<file path="config.mk">
export PLATFORM = asap7
export DESIGN_NAME = io_port
export DESIGN_NICKNAME = d
export VERILOG_FILES = /design/src/rtl/io_port.sv
export SDC_FILE = /design/constraint.sdc
export NUM_CORES = 1
export LEC_CHECK = 0
export BUFFER_PORTS_ARGS = -buffer_cell BUFx2_ASAP7_75t_R
export CAP_MARGIN = 10
export CORE_MARGIN = 0.75
export CORE_UTILIZATION = 30
export CORNER = TC
export CTS_BUF_LIST = BUFx16f_ASAP7_75t_R
export CTS_CLUSTER_DIAMETER = 5
export CTS_CLUSTER_SIZE = 20
export DETAILED_ROUTE_END_ITERATION = 16
export SYNTH_ARGS = -nofsm -noshare
export SYNTH_HDL_FRONTEND = slang
export SYNTH_SLANG_ARGS = --single-unit
</file>
<file path="constraint.sdc">
# times in ps, capacitances in fF
create_clock -name clk -period 400 [get_ports clk]
set_input_delay 60 -clock clk [delete_from_list [all_inputs] [get_ports clk]]
set_output_delay 60 -clock clk [all_outputs]
set_load 5 [all_outputs]
</file>
<file path="src/rtl/io_port.sv">
// io_port: register-mapped switch/LED peripheral.
// Switch inputs are synchronised and debounced per bit. Every accepted edge,
// rising or falling, latches into a per-bit event register that can raise irq.
// Ports:
//   clk, clr       clock, asynchronous active-low reset
//   swiches        raw asynchronous switch levels
//   leds           LED drive (LED register)
//   addr/wr_en/wdata/rd_en   register bus: 0 SW, 1 LED, 2 IEN, 3 EVT (W1C)
//   rdata/rvalid   read response, one cycle after rd_en
//   irq            |(EVT & IEN)
module io_port #(
    parameter int unsigned WIDTH           = 8,
    parameter int unsigned SYNC_STAGES     = 2,
    parameter int unsigned DEBOUNCE_CYCLES = 4
) (
    input  logic             clk,
    input  logic             clr,
    input  logic [WIDTH-1:0] swiches,
    output logic [WIDTH-1:0] leds,
    input  logic [1:0]       addr,
    input  logic             wr_en,
    input  logic [WIDTH-1:0] wdata,
    input  logic             rd_en,
    output logic [WIDTH-1:0] rdata,
    output logic             rvalid,
    output logic             irq
);

    localparam int unsigned CW     = $clog2(DEBOUNCE_CYCLES + 1);
    localparam logic [1:0]  A_SW   = 2'd0;
    localparam logic [1:0]  A_LED  = 2'd1;
    localparam logic [1:0]  A_IEN  = 2'd2;
    localparam logic [1:0]  A_EVT  = 2'd3;

    logic [WIDTH-1:0] r_sync [SYNC_STAGES];
    logic [CW-1:0]    r_cnt  [WIDTH];
    logic [WIDTH-1:0] r_db;
    logic [WIDTH-1:0] r_led;
    logic [WIDTH-1:0] r_ien;
    logic [WIDTH-1:0] r_evt;
    logic [WIDTH-1:0] r_rdata;
    logic             r_rvalid;
    logic             r_irq;

    logic [WIDTH-1:0] w_s;
    logic [CW-1:0]    w_cnt_nxt [WIDTH];
    logic [WIDTH-1:0] w_db_nxt;
    logic [WIDTH-1:0] w_edge;
    logic [WIDTH-1:0] w_led_nxt;
    logic [WIDTH-1:0] w_ien_nxt;
    logic [WIDTH-1:0] w_evt_nxt;
    logic [WIDTH-1:0] w_rd_mux;

    assign w_s    = r_sync[SYNC_STAGES-1];
    assign leds   = r_led;
    assign rdata  = r_rdata;
    assign rvalid = r_rvalid;
    assign irq    = r_irq;

    // Input synchroniser chain, one per bit (all bits share the vector stages).
    always_ff @(posedge clk or negedge clr) begin
        if (!clr) begin
            for (int i = 0; i < SYNC_STAGES; i++) r_sync[i] <= '0;
        end else begin
            r_sync[0] <= swiches;
            for (int i = 1; i < SYNC_STAGES; i++) r_sync[i] <= r_sync[i-1];
        end
    end

    // Debounce: count consecutive cycles the synchronised level differs from db;
    // the count that would reach DEBOUNCE_CYCLES accepts the level and flags an edge.
    always_comb begin
        w_db_nxt = r_db;
        w_edge   = '0;
        for (int i = 0; i < WIDTH; i++) begin
            w_cnt_nxt[i] = '0;
            if (w_s[i] != r_db[i]) begin
                if (r_cnt[i] == CW'(DEBOUNCE_CYCLES - 1)) begin
                    w_db_nxt[i] = w_s[i];
                    w_edge[i]   = 1'b1;
                end else begin
                    w_cnt_nxt[i] = r_cnt[i] + CW'(1);
                end
            end
        end
    end

    // Register writes; a new edge overrides a same-cycle W1C on its EVT bit.
    always_comb begin
        w_led_nxt = r_led;
        w_ien_nxt = r_ien;
        w_evt_nxt = r_evt;
        if (wr_en) begin
            case (addr)
                A_LED:   w_led_nxt = wdata;
                A_IEN:   w_ien_nxt = wdata;
                A_EVT:   w_evt_nxt = r_evt & ~wdata;
                default: ;
            endcase
        end
        w_evt_nxt = w_evt_nxt | w_edge;
    end

    // Read mux sees pre-write, pre-event register values.
    always_comb begin
        w_rd_mux = '0;
        case (addr)
            A_SW:    w_rd_mux = r_db;
            A_LED:   w_rd_mux = r_led;
            A_IEN:   w_rd_mux = r_ien;
            A_EVT:   w_rd_mux = r_evt;
            default: w_rd_mux = '0;
        endcase
    end

    // State registers; irq is built from next-state values so it tracks EVT/IEN on the same edge.
    always_ff @(posedge clk or negedge clr) begin
        if (!clr) begin
            for (int i = 0; i < WIDTH; i++) r_cnt[i] <= '0;
            r_db     <= '0;
            r_led    <= '0;
            r_ien    <= '0;
            r_evt    <= '0;
            r_rdata  <= '0;
            r_rvalid <= 1'b0;
            r_irq    <= 1'b0;
        end else begin
            for (int i = 0; i < WIDTH; i++) r_cnt[i] <= w_cnt_nxt[i];
            r_db     <= w_db_nxt;
            r_led    <= w_led_nxt;
            r_ien    <= w_ien_nxt;
            r_evt    <= w_evt_nxt;
            r_rvalid <= rd_en;
            if (rd_en) r_rdata <= w_rd_mux;
            r_irq    <= |(w_evt_nxt & w_ien_nxt);
        end
    end

endmodule

</file>
# ---- Word level (Yosys, flattened, before mapping)
# Index checks and enable logic that the tools add are counted.
dict set report totals {
  output_inout_bits 18
  regBits 82
  wordCells 103
  inputBits 22
}
dict set report classes {
  n_reduce_logical 11
  bitwise 4
  n_addsub 8
  muxes 37
  eq_ne 19
}
# op count
set ops {}
lappend ops {{$mux W3} 16}
lappend ops {{$mux W8} 4}
lappend ops {{$pmux W8 S4} 1}
lappend ops {{$add A3 B1 Y3 const B} 8}
lappend ops {{$eq A3 B2 Y1 const B} 8}
lappend ops {{$reduce_and A2 Y1} 9}
lappend ops {{$and A8 B8 Y8} 2}
lappend ops {{$mux W1} 16}
lappend ops {{$ne A1 B1 Y1} 8}
lappend ops {{$not A8 Y8} 1}
lappend ops {{$or A8 B8 Y8} 1}
lappend ops {{$reduce_or A8 Y1} 1}
lappend ops {{$eq A2 B2 Y1 const B} 2}
lappend ops {{$eq A2 B1 Y1 const B} 1}
lappend ops {{$logic_not A2 Y1} 1}

# ---- Depth between registers and ports, before layout
# Gate-level depths: netlist of run 1.
dict set report logic_depth {
  ltp_word 7
  mapped_depth 7
  mapped_depth_nobuf 5
}

# ---- Worst setup path before layout of run 1
# Ideal clock, no wire load.
dict set report synth_timing {
  kind {input to register}
  from {input port wr_en}
  to {register r_irq, in the netlist irq}
  slack_ps 166.9
  required_time_ps 391.5
  setup_time_ps 8.5
  path_buffers 2
  stages 7
  arrival_time_ps 224.7
  cell_sequence {AND3x1 > BUFx6f > NAND2x1 > AO32x1 > BUFx3 > AO22x1 > OR4x1}
}
dict set report synth_via {
  elab_chain_len 4
  elab_cells_between_ends 5
  cone_classes {mux: 2; bitwise: 2; reduce/logical: 1}
}
# element line
set synth_rtl {}
lappend synth_rtl {{from (decl)} 21} ;# input logic wr_en,
lappend synth_rtl {{$mux W8} 93} ;# if (wr_en) begin
lappend synth_rtl {{$or A8 B8 Y8} 101} ;# w_evt_nxt = w_evt_nxt | w_edge;
lappend synth_rtl {{net w_evt_nxt[5]} 51} ;# logic [WIDTH-1:0] w_evt_nxt;
lappend synth_rtl {{$and A8 B8 Y8} 135} ;# r_irq <= |(w_evt_nxt & w_ien_nxt);
lappend synth_rtl {{$reduce_or A8 Y1} 135}
lappend synth_rtl {{to (signal assigned)} 135}
lappend synth_rtl {{to (decl)} 43} ;# logic r_irq;
# The timed path passes the listed nets, and every way through them passes these cells.
# A chain may end at the register's enable or synchronous reset.

# ---- Final worst setup path of run 1
dict set report layout_timing {
  from {input port addr[0]}
  to {register r_rdata[6], in the netlist rdata[6]}
}
dict set report layout_via {
  elab_chain_len 2
  elab_cells_between_ends 5
  cone_classes {eq/ne: 3; mux: 1; reduce/logical: 1}
}
# element line
set layout_rtl {}
lappend layout_rtl {{from (decl)} 20} ;# input logic [1:0] addr,
lappend layout_rtl {{$eq A2 B2 Y1 (tied with other cells)} 107} ;# case (addr)
lappend layout_rtl {{$pmux W8 S4 *} 107}
lappend layout_rtl {{to (signal assigned)} 134} ;# if (rd_en) r_rdata <= w_rd_mux;
lappend layout_rtl {{to (decl)} 41} ;# logic [WIDTH-1:0] r_rdata;
# Mark *: on every way between the ends. The rest lies on a longest branch, timed or not.

==> impl_metrics.csv, run 1 <==
group,metric,value,unit
worst_setup_path,worst_setup_path_start_kind,"primary input",
routing,drt_iter0_drc,61,
routing,drt-total-wl,924,um
timing,finalCritPeriodShare,0.689,
timing,finClkSkew,3.39,ps
power_and_ir_drop,power_switching,260,uW
synth,yosysWarningCount,1,
timing,finalCriticalPeriod,276,ps
finish,fillers,830,
synth,netlist_instances,328,
power_and_ir_drop,p_int,575,uW
worst_setup_path,worstPathRequired,427,ps
synth,yosysSeqAreaShare,0.583,
place,dpl_cell_area,61.1,um2
timing,setup_ws,124,ps
place,place_ws,82.9,ps
power_and_ir_drop,p_seq_frac,0.416,
routing,ant_nets,0,
global_route,grt_pass1_vias,3021,
worst_setup_path,worst-r2r-cell-count,4,
synth,synth_ff_type,"DFFASRHQNx1",
routing,drc,0,
min_path,hold_depth,1,
synth,synthTopCellsByCount,"DFFASRHQNx1, INVx1, NAND2x1",
job,drv_cap,0,
global_route,grt-ovfl-total,0,
global_route,track_usage,0.0541,
global_route,grt_util_m4,0.0175,
clock_network,cts_tree,"built",
timing,relSlewSlack,0.502,
timing,rsz0062_at_grt,"false",
power_and_ir_drop,p_per_area,13000,nW/um2
global_route,grt_start_max_net_pins,65,
timing,worst_pin_slew,159,ps
die,core_area,176,um2
clock_network,clockRootBuffer,"BUFx16f",
worst_setup_path,cp.arrival,302,ps
min_path,worstHoldPathType,"in2reg",
global_route,m2_usage,0.126,
synth,netlist.area_leader.share,0.583,
die,dieArea,220,um2
synth,synth_area_leaders,"DFFASRHQNx1, XOR2x2, INVx1",
clock_network,path_clk_slew,11,ps
worst_setup_path,path_cells,"BUFx2 > INVx1 > NAND2x1 > OA222x2 > NAND2x1 > OA21x2",
power_and_ir_drop,cellLeakagePower,38.3,nW
die,rows,49,
place,io_buffers,39,
synth,ys_ff_latch,82,
clock_network,cts_resized,0,
power_and_ir_drop,switching_share,0.311,
routing,wl_per_cell,1.70,um
timing,finalHoldViolCount,0,
die,die_x,14.8,um
finish,finish.net_count,463,
timing,slew_viol_final,0,
worst_setup_path,critPathMostFrequentCell,"NAND2x1",
synth,postSynthAreaPerCell,0.163,um2
global_route,grt_first_pass_wirelength,1520,um
clock_network,cts_sinks,82,
synth,netlist_area,53.3,um2
timing,setup_viol,0,
clock_network,cts_buffers,9,
clock_network,hold_buffers,0,
place,gp_congestion,0.537,
finish,syn_to_final_growth,20.8,%
finish,antenna_cells,0,
worst_setup_path,crit_path_end_kind,"flop",
worst_setup_path,crit_fanout,20,
routing,vias,3191,
power_and_ir_drop,combPwrFrac,0.278,
run_status,status,"finished clean",
clock_network,cts_max_level,3,
place,dp.final_hpwl,661,um
synth,async_reset_ff_frac,1.00,
routing,viasPerCell,5.87,
worst_setup_path,slowest_delay,81,ps
clock_network,postCtsSetupBuffers,0,
die,die_h,14.8,um
global_route,gr-max-usage-layer,"M2",
synth,synth_cell_type_count,23,
die,start_util,0.303,
synth,synth_most_common_cell,"DFFASRHQNx1",
worst_setup_path,crit_type,"in2reg",
power_and_ir_drop,peakVddDrop,2990,uV
power_and_ir_drop,p_clk_frac,0.306,
global_route,use_m3,0.101,
clock_network,clkLatencyLatePin,47,ps
die,io_pins,40,
worst_setup_path,worst_path_max_delay_cell,"INVx1",
synth,yosysTopAreaCell,"DFFASRHQNx1",
finish,drive_above_1_share,0.258,
timing,fmax,3630,MHz
routing,dr.pass1.iters,3,
clock_network,ctsLongestPathBuffers,2,
finish,finalInstanceArea,64.4,um2
timing,setup_tns,0,ps
path summary, 6_finish.rpt:
check	from	end	slack, ps
worst max-delay path	addr[0]	rdata[6]	124
worst min-delay path	swiches[7]	r_sync[15]	15
worst max register to register	r_db[5]	irq	179
worst min register to register	r_sync[15]	w_s[7]	47
max in group asynchronous	clr	rdata[4]	272
min in group asynchronous	clr	r_sync[14]	23
logic make-up after synthesis:
logic type	after synthesis	synth area share
DFF	82	0.583
and+or+nand+nor	88	0.147
xor gates and xnor gates	16	0.0481
AOI/OAI and AO/OA	68	0.148
buffers and inverters	73	0.0736
other	1	0.000820
flip-flops by register name (all words and copies together), names as in the netlist:
signal and cells:
r_evt 8, leds 8, r_sync 8, r_ien 8, w_s 8, rvalid 1
r_cnt 24, irq 1, rdata 8, r_db 8
per-stage QoR:
step / cells / hold slack [ps] / util / total power, mW
floorplan: 409 / 38.8 / - / 0.555
global placement: 528 / 46.8 / 0.348 / 0.578
detailed placement: 528 / 47.2 / 0.348 / 0.583
CTS: 544 / 10.4 / 0.367 / 0.840
global route: 544 / 12.0 / 0.367 / 0.865
finish: 544 / 14.6 / 0.367 / 0.835
metal layers:
metal	wire (um)	vias up
M7	0	-
M6	0	0
M5	28	0
M4	72	28
M3	440	141
M2	382	1816
M1	-	1206
area by class of cell:
class | instances | area (um2) | share of cell area
sequential | 82 | 31.1 | 0.483
multi-input combinational | 172 | 18.3 | 0.284
tie | 82 | 3.59 | 0.0557
timing repair buffer | 40 | 2.99 | 0.0464
clock buffer | 9 | 2.89 | 0.0448
tap | 98 | 2.86 | 0.0444
inverter | 54 | 2.36 | 0.0367
clock inverter | 7 | 0.379 | 0.00589
worst max-delay path, delay by kind of cell:
family          cells  cell delay (ps)
compound gates      2               70
simple gates        2               56
buf+inv             2              113
power groups by stage:
stage	sequential [mW]	combinational, mW	clock (mW)
2_1_floorplan	0.343	0.212	0
3_3_place_gp	0.349	0.229	0
3_5_place_dp	0.351	0.232	0
4_1_cts	0.348	0.233	0.260
5_1_grt	0.353	0.244	0.268
6_report	0.347	0.232	0.255
cells in the final DEF (no fill, tap or decap):
| cell | Yosys | layout |
|---|---|---|
| DFFASRHQNx1 | 82 | 82 |
| TIEHIx1 | 1 | 82 |
| INVx1 | 54 | 57 |
| BUFx2 | 11 | 39 |
| NAND2x1 | 27 | 27 |
| AND2x2 | 21 | 21 |
| XOR2x2 | 16 | 16 |
| NOR2x1 | 16 | 16 |
| AOI21x1 | 16 | 16 |
| AO21x1 | 13 | 13 |
| OA211x2 | 11 | 11 |
| AND3x1 | 10 | 10 |
| BUFx16f | 0 | 9 |
| AO32x1 | 8 | 8 |
| AND4x1 | 8 | 8 |
| OA21x2 | 8 | 8 |
| OA222x2 | 5 | 5 |
| OR3x1 | 4 | 4 |
| AO22x1 | 4 | 4 |
| OAI22x1 | 3 | 3 |
| INVx2 | 0 | 3 |
| OR4x1 | 1 | 1 |
| OR2x2 | 1 | 1 |
| INVx3 | 0 | 1 |
| BUFx6f | 1 | 1 |
Power figures use the tool's default switching activity.
==> run 2: changes to the inputs <==
==> constraint.sdc (replaced) <==
# times in ps, capacitances in fF
create_clock -name clk -period 265 [get_ports clk]
set_input_delay 39.75 -clock clk [delete_from_list [all_inputs] [get_ports clk]]
set_output_delay 39.75 -clock clk [all_outputs]
set_load 5 [all_outputs]
==> impl_metrics.csv, run 2 (synthesized netlist as in run 1, its figures left out) <==
group,metric,value,unit
die,core_area,176,um2
finish,antenna_cells,0,
finish,largest_register_ffs,24,
clock_network,cts_resized,0,
global_route,grt_start_max_net_pins,79,
clock_network,path_clk_slew,11,ps
min_path,worstHoldPathType,"in2async",
global_route,grt_pass1_vias,3043,
routing,vias,3263,
routing,drt_iter0_drc,81,
die,rows,49,
power_and_ir_drop,peakVddDrop,5580,uV
die,dieArea,220,um2
place,io_buffers,39,
clock_network,cts_tree,"built",
routing,drt-total-wl,921,um
clock_network,cts_buffers,9,
worst_setup_path,worst_setup_path_start_kind,"flop",
timing,worst_pin_slew,187,ps
worst_setup_path,crit_fanout,4,
routing,dr.pass1.iters,3,
timing,relSlewSlack,0.414,
timing,finalHoldViolCount,0,
finish,largest_register,"r_cnt",
clock_network,hold_buffers,9,
finish,drive_above_1_share,0.281,
routing,drc,0,
worst_setup_path,worst_path_max_delay_cell,"DFFASRHQNx1",
worst_setup_path,cp.arrival,260,ps
power_and_ir_drop,power,1.26,mW
power_and_ir_drop,p_per_area,19200,nW/um2
place,gp_congestion,0.532,
routing,ant_nets,0,
timing,finClkSkew,3.13,ps
timing,finalCritPeriodShare,0.833,
global_route,track_usage,0.0547,
worst_setup_path,worstPathRequired,304,ps
routing,viasPerCell,5.83,
finish,syn_to_final_growth,23.3,%
timing,slew_viol_final,0,
clock_network,cts_sinks,82,
place,dp.final_hpwl,675,um
timing,setup_tns,0,ps
clock_network,ctsLongestPathBuffers,2,
finish,finish.net_count,479,
clock_network,cts_max_level,3,
timing,finalCriticalPeriod,221,ps
job,drv_cap,0,
clock_network,postCtsSetupBuffers,0,
clock_network,clkLatencyLatePin,47,ps
die,die_x,14.8,um
die,io_pins,40,
die,die_h,14.8,um
global_route,grt_first_pass_wirelength,1540,um
worst_setup_path,cp.buffers_inverters,0,
routing,wl_per_cell,1.64,um
finish,utilization,0.374,
worst_setup_path,crit_path_end_kind,"flop",
global_route,grt-ovfl-total,0,
power_and_ir_drop,cellLeakagePower,39.9,nW
clock_network,clockRootBuffer,"BUFx16f",
finish,final_cell_mix,"DFFASRHQNx1, TIEHIx1, INVx1",
run_status,status,"finished clean",
worst_setup_path,crit_family,"flip-flops",
timing,rsz0062_at_grt,"false",
worst_setup_path,path_cells,"XOR2x2 > AO32x1 > AO22x1 > OR4x1",
die,start_util,0.303,
worst_setup_path,slowest_delay,73,ps
timing,fmax,4530,MHz
timing,setup_viol,0,
worst_setup_path,crit_type,"reg2reg",
## run 2: power breakdown
group / switching [mW] / internal (mW) / total, mW
Combinational: 0.163 / 0.192 / 0.355
Sequential: 0.0820 / 0.441 / 0.523
Clock: 0.147 / 0.238 / 0.385
## run 2: layer usage
layer / wire, um / up-vias / part of all wire / track usage
M7: 0 / - / 0 / 0
M6: 0 / 0 / 0 / 0
M5: 27 / 0 / 0.029 / 0.0212
M4: 76 / 32 / 0.083 / 0.0198
M3: 445 / 163 / 0.48 / 0.102
M2: 371 / 1830 / 0.40 / 0.126
M1: - / 1238 / - / -
## run 2: worst paths after layout
| check | slack [ps] | cells after the start | to | start |
|---|---|---|---|---|
| max in group asynchronous | 162 | 3 | r_cnt[10] | clr |
| worst max register to register | 44 | 4 | irq | r_db[5] |
| min in group clk | 11 | 2 | r_sync[15] | swiches[7] |
| worst min-delay path | 2 | 2 | r_sync[15] | clr |
| worst min register to register | 44 | 1 | w_s[7] | r_sync[15] |
| worst max-delay path | 44 | 4 | irq | r_db[5] |
## run 2: layout make-up
class | count | area [um2]
Tap cell | 98 | 2.86
Sequential cell | 82 | 31.1
Fill cell | 807 | 110
Multi-Input combinational cell | 172 | 18.3
Clock inverter | 7 | 0.379
Clock buffer | 9 | 2.89
Tie cell | 82 | 3.59
Inverter | 54 | 2.36
Timing Repair Buffer | 56 | 4.32
## run 2: stage by stage
stage	cells	area, um2	hold WS (ps)	setup WS (ps)
2_1_floorplan	409	56.9	18.6	42.0
3_3_place_gp	535	61.8	37.7	18.0
3_5_place_dp	535	61.8	37.5	17.1
4_1_cts	560	65.7	1.57	43.3
5_1_grt	560	65.7	1.74	36.9
6_report	560	65.7	1.60	44.4
